===== src/rtl/soc_reset_sequencer.sv =====
// Staged SoC reset release with debounced key and re-sequence counter.
// Optional watchdog re-sequence enabled by defining SOC_RESET_SEQ_WDT_EN.
module soc_reset_sequencer #(
  parameter int NUM_DOMAINS     = 2,
  parameter int CNT_WIDTH       = 16,
  parameter int POR_CYCLES      = 256,
  parameter int STAGE_CYCLES    = 16,
  parameter int DEBOUNCE_CYCLES = 1024,
  parameter int WDT_CYCLES      = 65535
) (
  input  logic                   clock,
  input  logic                   reset_n,
  input  logic                   key_n,
  input  logic                   wdt_kick,
  output logic [NUM_DOMAINS-1:0] rst_o,
  output logic                   done_o,
  output logic [7:0]             seq_count,
  output logic                   wdt_fired_o
);

  localparam int IDX_W =
    (NUM_DOMAINS > 1) ? $clog2(NUM_DOMAINS) : 1;

  localparam logic [IDX_W-1:0] IDX_LAST =
    IDX_W'(NUM_DOMAINS - 1);
  localparam logic [CNT_WIDTH-1:0] POR_LAST =
    CNT_WIDTH'(POR_CYCLES - 1);
  localparam logic [CNT_WIDTH-1:0] STG_LAST =
    CNT_WIDTH'(STAGE_CYCLES - 1);
  localparam logic [CNT_WIDTH-1:0] DEB_LAST =
    CNT_WIDTH'(DEBOUNCE_CYCLES - 1);

  typedef enum logic [1:0] {
    HOLD  = 2'd0,
    STAGE = 2'd1,
    RUN   = 2'd2
  } state_e;

  state_e state_q, state_d;

  logic                   sync1_q, sync1_d;
  logic                   sync2_q, sync2_d;
  logic                   key_q, key_d;
  logic [CNT_WIDTH-1:0]   deb_q, deb_d;
  logic [CNT_WIDTH-1:0]   cnt_q, cnt_d;
  logic [IDX_W-1:0]       idx_q, idx_d;
  logic [NUM_DOMAINS-1:0] rst_q, rst_d;
  logic                   done_q, done_d;
  logic [7:0]             seq_q, seq_d;

  logic press;
  logic wdt_to;
  logic wdt_fired;
  logic trig;

  always_comb begin
    sync1_d = key_n;
    sync2_d = sync1_q;
    key_d   = key_q;
    deb_d   = '0;
    if (sync2_q != key_q) begin
      if (deb_q == DEB_LAST) begin
        key_d = sync2_q;
      end else begin
        deb_d = deb_q + 1'b1;
      end
    end
  end

  // press fires on the very edge the stable key falls
  assign press = key_q & ~key_d;
  assign trig  = press | wdt_to;

  always_ff @(posedge clock or negedge reset_n) begin
    if (!reset_n) begin
      sync1_q <= 1'b1;
      sync2_q <= 1'b1;
      key_q   <= 1'b1;
      deb_q   <= '0;
    end else begin
      sync1_q <= sync1_d;
      sync2_q <= sync2_d;
      key_q   <= key_d;
      deb_q   <= deb_d;
    end
  end

`ifdef SOC_RESET_SEQ_WDT_EN
  logic [CNT_WIDTH-1:0] wdt_q, wdt_d;
  logic                 fired_q, fired_d;

  localparam logic [CNT_WIDTH-1:0] WDT_LAST =
    CNT_WIDTH'(WDT_CYCLES - 1);

  always_comb begin
    wdt_d  = '0;
    wdt_to = 1'b0;
    if (state_q == RUN) begin
      if (wdt_kick) begin
        wdt_d = '0;
      end else if (wdt_q == WDT_LAST) begin
        wdt_to = 1'b1;
      end else begin
        wdt_d = wdt_q + 1'b1;
      end
    end
    fired_d = fired_q | wdt_to;
  end

  always_ff @(posedge clock or negedge reset_n) begin
    if (!reset_n) begin
      wdt_q   <= '0;
      fired_q <= 1'b0;
    end else begin
      wdt_q   <= wdt_d;
      fired_q <= fired_d;
    end
  end

  assign wdt_fired = fired_q;
`else
  logic unused_wdt;

  assign unused_wdt = wdt_kick ^ (WDT_CYCLES == 0);
  assign wdt_to     = 1'b0;
  assign wdt_fired  = 1'b0;
`endif

  always_ff @(posedge clock or negedge reset_n) begin
    if (!reset_n) begin
      state_q <= HOLD;
    end else begin
      state_q <= state_d;
    end
  end

  always_comb begin
    state_d = state_q;
    unique case (state_q)
      HOLD: begin
        if (key_q && cnt_q == POR_LAST) begin
          state_d = STAGE;
        end
      end
      STAGE: begin
        if (cnt_q == STG_LAST && idx_q == IDX_LAST) begin
          state_d = RUN;
        end
      end
      RUN:     state_d = RUN;
      default: state_d = HOLD;
    endcase
    if (trig) begin
      state_d = HOLD;
    end
  end

  always_comb begin
    cnt_d  = cnt_q;
    idx_d  = idx_q;
    rst_d  = rst_q;
    done_d = done_q;
    seq_d  = seq_q;
    unique case (state_q)
      HOLD: begin
        rst_d  = '1;
        done_d = 1'b0;
        idx_d  = '0;
        // a held key keeps the count parked at zero
        if (!key_q || cnt_q == POR_LAST) begin
          cnt_d = '0;
        end else begin
          cnt_d = cnt_q + 1'b1;
        end
      end
      STAGE: begin
        if (cnt_q == STG_LAST) begin
          cnt_d        = '0;
          rst_d[idx_q] = 1'b0;
          if (idx_q == IDX_LAST) begin
            done_d = 1'b1;
          end else begin
            idx_d = idx_q + 1'b1;
          end
        end else begin
          cnt_d = cnt_q + 1'b1;
        end
      end
      RUN:     cnt_d = '0;
      default: cnt_d = '0;
    endcase
    if (trig) begin
      cnt_d  = '0;
      idx_d  = '0;
      rst_d  = '1;
      done_d = 1'b0;
      if (seq_q != 8'hFF) begin
        seq_d = seq_q + 8'd1;
      end
    end
  end

  always_ff @(posedge clock or negedge reset_n) begin
    if (!reset_n) begin
      cnt_q  <= '0;
      idx_q  <= '0;
      rst_q  <= '1;
      done_q <= 1'b0;
      seq_q  <= '0;
    end else begin
      cnt_q  <= cnt_d;
      idx_q  <= idx_d;
      rst_q  <= rst_d;
      done_q <= done_d;
      seq_q  <= seq_d;
    end
  end

  always_comb begin
    rst_o       = rst_q;
    done_o      = done_q;
    seq_count   = seq_q;
    wdt_fired_o = wdt_fired;
  end

endmodule


===== config.mk =====
export PLATFORM = asap7
export DESIGN_NAME = soc_reset_sequencer
export DESIGN_NICKNAME = d
export VERILOG_FILES = /design/src/rtl/soc_reset_sequencer.sv
export SDC_FILE = /design/constraint.sdc
export NUM_CORES = 1
export LEC_CHECK = 0
export BUFFER_PORTS_ARGS = -buffer_cell BUFx2_ASAP7_75t_R
export CORE_MARGIN = 2.5
export CORE_UTILIZATION = 54
export CORNER = WC
export DETAILED_ROUTE_END_ITERATION = 12
export MAX_ROUTING_LAYER = M5
export PLACE_DENSITY = 0.85
export SLEW_MARGIN = 20
export SYNTH_ARGS = -nofsm -noshare
export SYNTH_HDL_FRONTEND = slang
export SYNTH_SLANG_ARGS = --single-unit
export TNS_END_PERCENT = 50

===== constraint.sdc =====
# times in ps, capacitances in fF
create_clock -name clock -period 499 [get_ports clock]
set_input_delay 24.95 -clock clock [delete_from_list [all_inputs] [get_ports clock]]
set_output_delay 24.95 -clock clock [all_outputs]
set_load 2 [all_outputs]

==> insert_results.sql, run 1 <==
INSERT INTO impl_metrics (metric_group, metric, value, unit) VALUES
('outcome', 'outcome', 'complete, no violations', ''),
('power', 'intPower', '76.6', 'uW'),
('flow_run', 'drv_cap', '0', ''),
('final_layout', 'nFillCells', '271', ''),
('cts', 'cts_num_sinks', '49', ''),
('critical_path', 'reg2reg_to', 'deb_q[15]', ''),
('worst_hold_path', 'timing.hold.worst.class', 'in -> reg', ''),
('critical_path', 'ff2ff_path_depth', '5', ''),
('synthesis', 'count_of_state_elements_after_synthesis', '49', ''),
('synthesis', 'synth.avg_cell_area', '0.160', 'um^2'),
('power', 'pwr-share-seq', '47.1', '%'),
('timing', 'worst_clock_skew', '11.4', 'ps'),
('critical_path', 'setup.worst_path.start', 'deb_q[6]', ''),
('global_route', 'first_global_vias', '2099', ''),
('placed_design', 'placed_cells', '343', ''),
('timing', 'final.period_utilization', '95.1', '%'),
('power', 'power.clock.fraction', '45.7', '%'),
('critical_path', 'cp.required', '559', 'ps'),
('critical_path', 'r2r_slack', '24', 'ps'),
('route', 'drt-wirelength-per-cell', '1.48', 'um'),
('placed_design', 'post-place-ws', '42.6', 'ps'),
('synthesis', 'synth.most_common_cell', 'DFFASRHQNx1_ASAP7_75t_R', ''),
('power', 'total_switching_power', '34.7', 'uW'),
('synthesis', 'synth_comb_area_leader', 'simple AND/OR/NAND/NOR gates', ''),
('timing', 'rsz0062_at_grt', 'no', ''),
('power', 'switching_share', '31.1', '%'),
('cts', 'clk_path_buf_depth', '2', ''),
('cts', 'path_clk_slew', '72', 'ps'),
('synthesis', 'post_synth_num_cell_types', '27', ''),
('cts', 'ctsRootBufferMaster', 'BUFx2_ASAP7_75t_R', ''),
('synthesis', 'synth-simple-area-share', '27.9', '%'),
('floorplanning', 'io_pins', '16', ''),
('floorplanning', 'num_rows', '28', ''),
('synthesis', 'netlist_area', '34.6', 'um^2'),
('final_layout', 'areaGrowthSynthToFinish', '19.7', '%'),
('placed_design', 'port-buffer-count', '13', ''),
('timing', 'hold_viol_final', '0', ''),
('synthesis', 'synthXorXnorAreaFrac', '6.96', '%'),
('critical_path', 'r2r_start', 'deb_q[6]', ''),
('synthesis', 'yosysSeqAreaShare', '53.7', '%'),
('timing', 'tightest_slew', '173', 'ps'),
('synthesis', 'adder_cell_share_of_the_synthesized_area', '0', '%'),
('synthesis', 'async_flop_share', '100', '%'),
('global_route', 'grt_start_max_net_pins', '26', ''),
('timing', 'fmaxAchievable', '2110', 'MHz'),
('floorplanning', 'die_span_in_x', '13.0', 'um'),
('floorplanning', 'start_util', '57.6', '%'),
('placed_design', 'placed_area', '39.9', 'um^2'),
('route', 'drtIter0Drc', '31', ''),
('global_route', 'global_route.usage.total', '5.37', '%'),
('cts', 'cts_post_setup_buffers_inserted', '0', ''),
('critical_path', 'critical_path_start_end_classification', 'reg -> reg', ''),
('global_route', 'grt_first_pass_wirelength', '949', 'um'),
('placed_design', 'detailed_place_hpwl', '391', 'um'),
('final_layout', 'multi_input_comb_area', '14.7', 'um^2'),
('final_layout', 'antenna_cells_inserted', '0', ''),
('synthesis', 'ys_warn_count', '1', ''),
('synthesis', 'netlist_top_cells_count', 'DFFASRHQNx1_ASAP7_75t_R, AND3x1_ASAP7_75t_R, INVx1_ASAP7_75t_R, NAND2x1_ASAP7_75t_R, AND2x2_ASAP7_75t_R', ''),
('timing', 'fin_worst_hold_slack', '8.52', 'ps'),
('cts', 'tritoncts.num_buffers', '5', ''),
('final_layout', 'final_cell_area', '41.4', 'um^2'),
('timing', 'finalSetupViolations', '0', ''),
('critical_path', 'crit_path_end_kind', 'flop', ''),
('route', 'post_drt_via_cell_ratio', '6.08', ''),
('critical_path', 'crit_path_end', 'deb_q[15]', ''),
('synthesis', 'synthDominantCellAreaShare', '53.7', '%'),
('power', 'power_frac_comb', '7.2', '%'),
('synthesis', 'synthTopCellsByArea', 'DFFASRHQNx1_ASAP7_75t_R, AND3x1_ASAP7_75t_R, XOR2x2_ASAP7_75t_R, NAND2x1_ASAP7_75t_R, AND2x2_ASAP7_75t_R', ''),
('route', 'first_pass_iters', '2', ''),
('power', 'vdd_drop_max', '1.01', 'mV'),
('critical_path', 'critical_path_peak_fanout', '3', '');
cell usage in the layout (no fill, tap or decap):
cell,n
BUFx10_ASAP7_75t_R,2
XNOR2x2_ASAP7_75t_R,5
AND4x1_ASAP7_75t_R,6
OAI21x1_ASAP7_75t_R,10
AO21x1_ASAP7_75t_R,6
NAND2x1_ASAP7_75t_R,18
TIEHIx1_ASAP7_75t_R,49
OA211x2_ASAP7_75t_R,2
NOR2x1_ASAP7_75t_R,3
INVx1_ASAP7_75t_R,18
OA21x2_ASAP7_75t_R,1
AOI21x1_ASAP7_75t_R,5
AND2x2_ASAP7_75t_R,16
OR3x1_ASAP7_75t_R,13
AND3x1_ASAP7_75t_R,23
AND2x4_ASAP7_75t_R,1
AND5x1_ASAP7_75t_R,1
INVx4_ASAP7_75t_R,1
XOR2x2_ASAP7_75t_R,10
NAND3x1_ASAP7_75t_R,2
NOR2x2_ASAP7_75t_R,1
OR4x1_ASAP7_75t_R,6
OR2x2_ASAP7_75t_R,5
NOR3x1_ASAP7_75t_R,1
DFFASRHQNx1_ASAP7_75t_R,49
BUFx2_ASAP7_75t_R,42
OR5x1_ASAP7_75t_R,6
TIELOx1_ASAP7_75t_R,1
cell families (layout without fill, tap and decap cells):
kind of cell              count (synthesis)  in the layout
and+or+nand+nor                         102            102
DFF                                      49             49
other                                     2             50
AOI/OAI and AO/OA                        24             24
buffers and inverters                    24             63
xor gates and xnor gates                 15             15
area by class of cell:
type | count | share of cell area [%]
Sequential cell | 49 | 44.9
Tie cell | 50 | 5.28
Clock inverter | 1 | 0.211
Inverter | 18 | 1.90
Clock buffer | 7 | 1.87
Timing Repair Buffer | 37 | 6.52
Tap cell | 56 | 3.95
Multi-Input combinational cell | 141 | 35.4
worst min-delay path by stage:
stage,cells past startpoint,endpoint,start,slack [ps]
floorplan,0,key_q,reset_n,-18
global placement,1,sync1_q,key_n,32
detailed placement,1,sync1_q,key_n,32
CTS,4,sync1_q,key_n,6
global route,4,sync1_q,key_n,5
finish,4,sync1_q,key_n,9
sequential cells by signal, summed over array words and instances, names as in the netlist:
register   cells
cnt_q         16
deb_q         16
done_o         1
idx_q          1
key_q          1
rst_o          2
seq_count      8
state_q        2
sync1_q        1
sync2_q        1
stage by stage:
step,setup TNS (ps),power [mW]
after global routing,0,0.115
after detailed placement,0,0.0615
after global placement,0,0.0613
after CTS,0,0.112
final,0,0.112
after floorplan,-0.673,0.0588
layer usage:
metal  global-route usage [%]  up-vias  wire length (um)
M3                       8.29       96               268
M2                       9.35     1225               203
M5                       1.24        0                 9
M6                          -        0                 0
M4                       1.07        9                48
M1                          -      853                 -
M7                          -        -                 0
worst max-delay path: stages, from the launching register on:
cell,delay (ps)
DFFASRHQNx1_ASAP7_75t_R,124
OR3x1_ASAP7_75t_R,71
OR5x1_ASAP7_75t_R,88
OR5x1_ASAP7_75t_R,79
XOR2x2_ASAP7_75t_R,58
AND2x4_ASAP7_75t_R,27
power by group through the flow:
stage / clock network [mW] / logic (mW) / registers (mW)
2_1_floorplan: 0 / 0.00418 / 0.0546
4_1_cts: 0.0513 / 0.00797 / 0.0526
5_1_grt: 0.0539 / 0.00872 / 0.0526
6_report: 0.0510 / 0.00808 / 0.0526
3_3_place_gp: 0 / 0.00700 / 0.0543
3_5_place_dp: 0 / 0.00711 / 0.0544
timing repair:
item / CTS / global route
endpoints found under the hold margin: 26 / 0
hold buffers: 8 / 0
gates resized for setup: 0 / 0
setup endpoints to repair: 0 / 0
(Power assumes the default switching activity.)
==> run 2, diff against run 1 <==
==> constraint.sdc (replaced) <==
# times in ps, capacitances in fF
create_clock -name clock -period 499 [get_ports clock]
set_input_delay 149.7 -clock clock [delete_from_list [all_inputs] [get_ports clock]]
set_output_delay 149.7 -clock clock [all_outputs]
set_load 2 [all_outputs]
==> run 2 against run 1 <==
Against the previous run:
- die area unchanged
- global-route usage decreased by 0.28 points
- sequential share of layout area increased by 0.74 points
- worst hold slack improved by 43 ps
- clock skew decreased by 0.99 ps
- maximum frequency decreased by 0.17%
- cell count decreased by 1.9%
- first-iteration DRC count increased by 140%
- clock-buffer cell count decreased by 1
- cell area decreased by 1.6%
- register-to-register slack about the same
- critical endpoint is now cnt_q[13]
- largest cell class unchanged
==> insert_results.sql, run 2 (same netlist as run 1, synthesis figures left out) <==
INSERT INTO impl_metrics (metric_group, metric, value, unit) VALUES
('outcome', 'outcome', 'complete, no violations', ''),
('timing', 'final.period_utilization', '95.3', '%'),
('placed_design', 'port-buffer-count', '13', ''),
('placed_design', 'placed_area', '40.0', 'um^2'),
('worst_hold_path', 'hold_path_startpoint', 'key_n', ''),
('route', 'post_detailed_routing_wire_length', '520', 'um'),
('cts', 'path_clk_slew', '72', 'ps'),
('cts', 'ctsRootBufferMaster', 'BUFx2_ASAP7_75t_R', ''),
('critical_path', 'critical_path_source_type', 'flop', ''),
('cts', 'tritoncts.num_buffers', '5', ''),
('floorplanning', 'std_cell_core_area', '60.0', 'um^2'),
('critical_path', 'worst_ep_arrival_time', '562', 'ps'),
('cts', 'cts_num_sinks', '49', ''),
('timing', 'fin_worst_hold_slack', '51.6', 'ps'),
('power', 'vdd_drop_max', '0.901', 'mV'),
('final_layout', 'areaGrowthSynthToFinish', '17.8', '%'),
('floorplanning', 'io_pins', '16', ''),
('timing', 'fmaxAchievable', '2100', 'MHz'),
('route', 'first_pass_iters', '4', ''),
('route', 'drt-wirelength-per-cell', '1.48', 'um'),
('cts', 'tritoncts', 'built', ''),
('timing', 'worst_clock_skew', '10.4', 'ps'),
('floorplanning', 'num_rows', '28', ''),
('critical_path', 'r2r_start', 'deb_q[3]', ''),
('critical_path', 'setup.worst_path.start', 'deb_q[3]', ''),
('critical_path', 'crit_path_end_kind', 'flop', ''),
('flow_run', 'drv_cap', '0', ''),
('power', 'pwr_density_cell', '2560', 'nW/um^2'),
('global_route', 'first_global_vias', '2014', ''),
('cts', 'clk_latency', '87', 'ps'),
('floorplanning', 'die_y', '13.0', 'um'),
('final_layout', 'final_cell_area', '40.7', 'um^2'),
('final_layout', 'layout.nets', '299', ''),
('critical_path', 'critical_path_start_end_classification', 'reg -> reg', ''),
('global_route', 'global_route.usage.total', '5.08', '%'),
('cts', 'postCtsHoldBufs', '0', ''),
('placed_design', 'gpl.final_weighted_congestion', '0.580', ''),
('timing', 'rsz0062_at_grt', 'no', ''),
('cts', 'clk_path_buf_depth', '2', ''),
('route', 'drtIter0Drc', '74', ''),
('timing', 'final-max-slew-violation-count', '0', ''),
('timing', 'hold_viol_final', '0', ''),
('timing', 'clock_period_minus_final_worst_setup_slack', '475', 'ps'),
('floorplanning', 'die_span_in_x', '13.0', 'um'),
('worst_hold_path', 'timing.hold.worst.class', 'in -> reg', ''),
('timing', 'tightest_slew', '151', 'ps'),
('global_route', 'grt_first_pass_wirelength', '882', 'um'),
('global_route', 'globalRouteOverflowTotal', '0', ''),
('route', 'via_count', '2159', ''),
('critical_path', 'critical_path_peak_fanout', '16', ''),
('route', 'drc', '0', ''),
('placed_design', 'detailed_place_hpwl', '390', 'um'),
('final_layout', 'drive_above_1_share', '26.7', '%'),
('floorplanning', 'dieArea', '169', 'um^2'),
('timing', 'finalSetupViolations', '0', ''),
('floorplanning', 'start_util', '57.6', '%'),
('cts', 'cts_post_setup_buffers_inserted', '0', ''),
('final_layout', 'commonest_cells_after_routing_fill_and_taps_aside', 'DFFASRHQNx1_ASAP7_75t_R, TIEHIx1_ASAP7_75t_R, BUFx2_ASAP7_75t_R', ''),
('route', 'ant_nets', '0', ''),
('cts', 'cts_htree_levels', '2', ''),
('critical_path', 'cp.required', '585', 'ps'),
('route', 'post_drt_via_cell_ratio', '6.13', ''),
('global_route', 'grt_start_max_net_pins', '22', ''),
('cts', 'post_cts.resized_instances', '0', ''),
('final_layout', 'antenna_cells_inserted', '0', ''),
('power', 'power_leakage', '421', 'nW'),
('timing', 'slew_headroom', '52.8', '%'),
('final_layout', 'final_core_utilization', '67.9', '%');
==> run 2: cell count changes in the layout (fill, tap and decap cells not counted), sizes merged <==
cell,before,now
BUF,44,36
INV,19,20
==> run 2: worst paths after layout <==
check                            endpoint  cells past startpoint  slack, ps
worst min-delay path              sync1_q                      1         52
worst min register to register    sync2_q                      1         67
worst max-delay path            cnt_q[13]                      6         24
worst max register to register  cnt_q[13]                      6         24
max in group asynchronous        deb_q[7]                      2        277
min in group asynchronous          done_o                      1         72
==> run 2: layer usage <==
metal / vias up / global-route usage [%] / wire (um)
M1: 839 / - / -
M2: 1212 / 9.42 / 212
M3: 99 / 7.14 / 253
M4: 9 / 0.715 / 38
M5: 0 / 1.80 / 15
M6: 0 / - / 0
M7: - / - / 0
==> run 2: area by class of cell <==
type | count | area (um^2)
fillers | 298 | 19.3
flip-flops and latches | 49 | 18.6
multi-input cells | 141 | 14.7
repair buffers | 30 | 2.19
tie cells | 50 | 2.19
well taps | 56 | 1.63
inverters | 18 | 0.787
clock buffers | 6 | 0.539
clock inverters | 2 | 0.160
==> run 2: worst max-delay path: stages, from the launching register on <==
cell,delay (ps)
DFFASRHQNx1_ASAP7_75t_R,119
OR5x1_ASAP7_75t_R,81
BUFx2_ASAP7_75t_R,49
NOR2x2_ASAP7_75t_R,26
NAND3x1_ASAP7_75t_R,40
OA211x2_ASAP7_75t_R,105
AND2x2_ASAP7_75t_R,50
==> run 2: power breakdown <==
part | leakage (nW) | internal [mW] | total, mW | switching (mW)
registers | 92.5 | 0.0521 | 0.0525 | 0.000364
logic | 318 | 0.00175 | 0.00727 | 0.00521
clock network | 10.5 | 0.0150 | 0.0445 | 0.0295
==> run 2: stage by stage <==
| step | std cells | TNS [ps] | setup WS, ps | power (mW) |
|---|---|---|---|---|
| after floorplan | 264 | -0.673 | -0.673 | 0.0588 |
| after global placement | 344 | 0 | 40.1 | 0.0615 |
| after detailed placement | 344 | 0 | 39.3 | 0.0615 |
| after CTS | 352 | 0 | 25.1 | 0.105 |
| after global routing | 352 | 0 | 6.69 | 0.108 |
| final | 352 | 0 | 23.6 | 0.104 |
==> run 3, diff against run 2 <==
==> constraint.sdc (replaced) <==
# times in ps, capacitances in fF
create_clock -name clock -period 499 [get_ports clock]
set_input_delay 74.85 -clock clock [delete_from_list [all_inputs] [get_ports clock]]
set_output_delay 74.85 -clock clock [all_outputs]
set_load 2 [all_outputs]
==> run 3 against run 2 <==
Against the previous run:
- maximum frequency is 2.2% lower
- critical endpoint is now deb_q[15]
- global-route usage is 0.20 points higher
- clock skew is 0.11 ps higher
==> insert_results.sql, run 3 (same netlist as run 1, synthesis figures left out) <==
INSERT INTO impl_metrics (metric_group, metric, value, unit) VALUES
('outcome', 'outcome', 'complete, no violations', ''),
('timing', 'worst_clock_skew', '10.5', 'ps'),
('floorplanning', 'die_span_in_x', '13.0', 'um'),
('route', 'ant_nets', '0', ''),
('power', 'power.clock.fraction', '40.2', '%'),
('power', 'power_frac_comb', '7.3', '%'),
('cts', 'cts_post_setup_buffers_inserted', '0', ''),
('placed_design', 'port-buffer-count', '13', ''),
('floorplanning', 'io_pins', '16', ''),
('timing', 'final.period_utilization', '97.5', '%'),
('final_layout', 'fin_cells', '353', ''),
('floorplanning', 'dieArea', '169', 'um^2'),
('critical_path', 'stages_on_the_worst_setup_path', '5', ''),
('global_route', 'first_global_vias', '2058', ''),
('power', 'vdd_drop_max', '0.893', 'mV'),
('floorplanning', 'die_y', '13.0', 'um'),
('cts', 'tritoncts.num_buffers', '5', ''),
('power', 'pwr-share-seq', '52.4', '%'),
('final_layout', 'regArea', '18.6', 'um^2'),
('final_layout', 'layout.nets', '301', ''),
('timing', 'final-max-slew-violation-count', '0', ''),
('timing', 'rsz0062_at_grt', 'no', ''),
('timing', 'tightest_slew', '213', 'ps'),
('worst_hold_path', 'timing.hold.worst.class', 'in -> reg', ''),
('power', 'total_switching_power', '31.0', 'uW'),
('critical_path', 'r2r_slack', '13', 'ps'),
('critical_path', 'critPathMaxStageDelay', '115', 'ps'),
('route', 'first_pass_iters', '2', ''),
('critical_path', 'worst_path_dominant_cell_family', 'simple AND/OR/NAND/NOR gates', ''),
('global_route', 'grt_start_max_net_pins', '32', ''),
('final_layout', 'antenna_cells_inserted', '0', ''),
('cts', 'tritoncts', 'built', ''),
('route', 'drt-wirelength-per-cell', '1.50', 'um'),
('cts', 'cts_num_sinks', '49', ''),
('route', 'm2_routed_length', '210', 'um'),
('cts', 'clk_path_buf_depth', '2', ''),
('route', 'drc', '0', ''),
('worst_hold_path', 'min_path_cells', '2', ''),
('final_layout', 'multi_input_comb_area', '14.7', 'um^2'),
('flow_run', 'drv_cap', '0', ''),
('route', 'post_detailed_routing_wire_length', '531', 'um'),
('floorplanning', 'num_rows', '28', ''),
('route', 'post_drt_via_cell_ratio', '6.12', ''),
('final_layout', 'commonest_cells_after_routing_fill_and_taps_aside', 'DFFASRHQNx1_ASAP7_75t_R, TIEHIx1_ASAP7_75t_R, BUFx2_ASAP7_75t_R', ''),
('timing', 'clock_period_minus_final_worst_setup_slack', '486', 'ps'),
('critical_path', 'cpMaxStageDelayCell', 'DFFASRHQNx1_ASAP7_75t_R', ''),
('final_layout', 'final_core_utilization', '68.0', '%'),
('power', 'switching_share', '31.0', '%'),
('placed_design', 'placed_cells', '345', ''),
('timing', 'slew_headroom', '33.5', '%'),
('power', 'power_leakage', '422', 'nW'),
('critical_path', 'critical_path_source_type', 'flop', ''),
('final_layout', 'nFillCells', '305', ''),
('final_layout', 'areaGrowthSynthToFinish', '18.0', '%'),
('route', 'wl_m4', '38', 'um'),
('critical_path', 'cp.buffers_inverters', '0', ''),
('route', 'via_count', '2160', ''),
('critical_path', 'ff2ff_path_depth', '5', ''),
('route', 'route.m3.wl', '268', 'um'),
('cts', 'path_clk_slew', '59', 'ps'),
('global_route', 'global_route.usage.total', '5.28', '%'),
('placed_design', 'gpl.final_weighted_congestion', '0.581', ''),
('timing', 'finalSetupViolations', '0', ''),
('critical_path', 'crit_path_end_kind', 'flop', ''),
('critical_path', 'worst_ep_arrival_time', '540', 'ps'),
('power', 'intPower', '68.7', 'uW'),
('cts', 'ctsRootBufferMaster', 'BUFx2_ASAP7_75t_R', ''),
('critical_path', 'critical_path_peak_fanout', '4', ''),
('cts', 'clk_latency', '83', 'ps'),
('cts', 'cts_htree_levels', '2', ''),
('floorplanning', 'std_cell_core_area', '60.0', 'um^2'),
('critical_path', 'cp.required', '553', 'ps'),
('route', 'drtIter0Drc', '62', ''),
('critical_path', 'critical_path_start_end_classification', 'reg -> reg', ''),
('timing', 'fmaxAchievable', '2060', 'MHz'),
('floorplanning', 'start_util', '57.6', '%'),
('global_route', 'globalRouteOverflowTotal', '0', ''),
('critical_path', 'cpMostUsedCell', 'OR5x1_ASAP7_75t_R', ''),
('placed_design', 'detailed_place_hpwl', '411', 'um'),
('timing', 'hold_viol_final', '0', ''),
('power', 'pwr_density_cell', '2460', 'nW/um^2'),
('critical_path', 'crit_chain', 'OR5x1, OR5x1, OR5x1, XOR2x2, AND2x4', ''),
('global_route', 'grt_first_pass_wirelength', '922', 'um'),
('final_layout', 'drive_above_1_share', '26.9', '%');
==> run 3: cell types whose count changed in the layout (fill, tap and decap cells not counted) <==
cell	previous run	this run
BUFx2_ASAP7_75t_R	35	38
INVx3_ASAP7_75t_R	1	0
INVx4_ASAP7_75t_R	1	0
==> run 3: layout make-up <==
cell class,count,share of cell area (%)
Clock buffer,7,1.50
Inverter,18,1.93
Multi-Input combinational cell,141,35.9
Sequential cell,49,45.5
Tap cell,56,4.00
Tie cell,50,5.36
Timing Repair Buffer,32,5.72
==> run 3: metrics by stage <==
stage          worst slack (ps)  area [um^2]  setup TNS, ps  hold slack (ps)  power [mW]
4_1_cts                    12.9         40.8              0             8.02       0.100
3_3_place_gp               29.7         40.1              0             68.3      0.0614
2_1_floorplan            -0.673         36.7         -0.673             32.0      0.0588
3_5_place_dp               29.6         40.1              0             70.9      0.0615
5_1_grt                    1.95         40.8              0             2.19       0.103
6_report                   12.7         40.8              0             10.6       0.100
==> run 3: path summary, 6_finish.rpt <==
| path | start | to |
|---|---|---|
| worst max-delay path | deb_q[3] | deb_q[15] |
| worst min-delay path | key_n | sync1_q |
| worst max register to register | deb_q[3] | deb_q[15] |
| worst min register to register | sync1_q | sync2_q |
| max in group asynchronous | reset_n | cnt_q[1] |
| min in group asynchronous | reset_n | deb_q[0] |
==> run 3: repair_timing <==
| action | 4_1_cts | 5_1_grt |
|---|---|---|
| hold buffers | 1 | 0 |
| resized for setup | 0 | 0 |
| hold endpoints to repair | 1 | 0 |
==> run 3: metal layers <==
layer | global-route usage, % | share of wire [%] | up-vias
M4 | 0.810 | 7.2 | 10
M1 | - | - | 842
M5 | 1.55 | 2.6 | 0
M3 | 8.27 | 50 | 98
M2 | 8.99 | 40 | 1210
M6 | - | 0 | 0
M7 | - | 0 | -
==> run 3: worst reg2reg max path: cells and delay by family, from the launching register on <==
family	cells	stage delay (ps)
xor gates and xnor gates	1	57
DFF	1	115
and+or+nand+nor	4	287
==> run 3: power by group through the flow <==
stage | sequential (mW) | clock (mW) | combinational [mW]
CTS | 0.0525 | 0.0406 | 0.00729
global placement | 0.0543 | 0 | 0.00711
floorplan | 0.0546 | 0 | 0.00418
detailed placement | 0.0544 | 0 | 0.00717
global route | 0.0526 | 0.0428 | 0.00796
finish | 0.0525 | 0.0403 | 0.00736
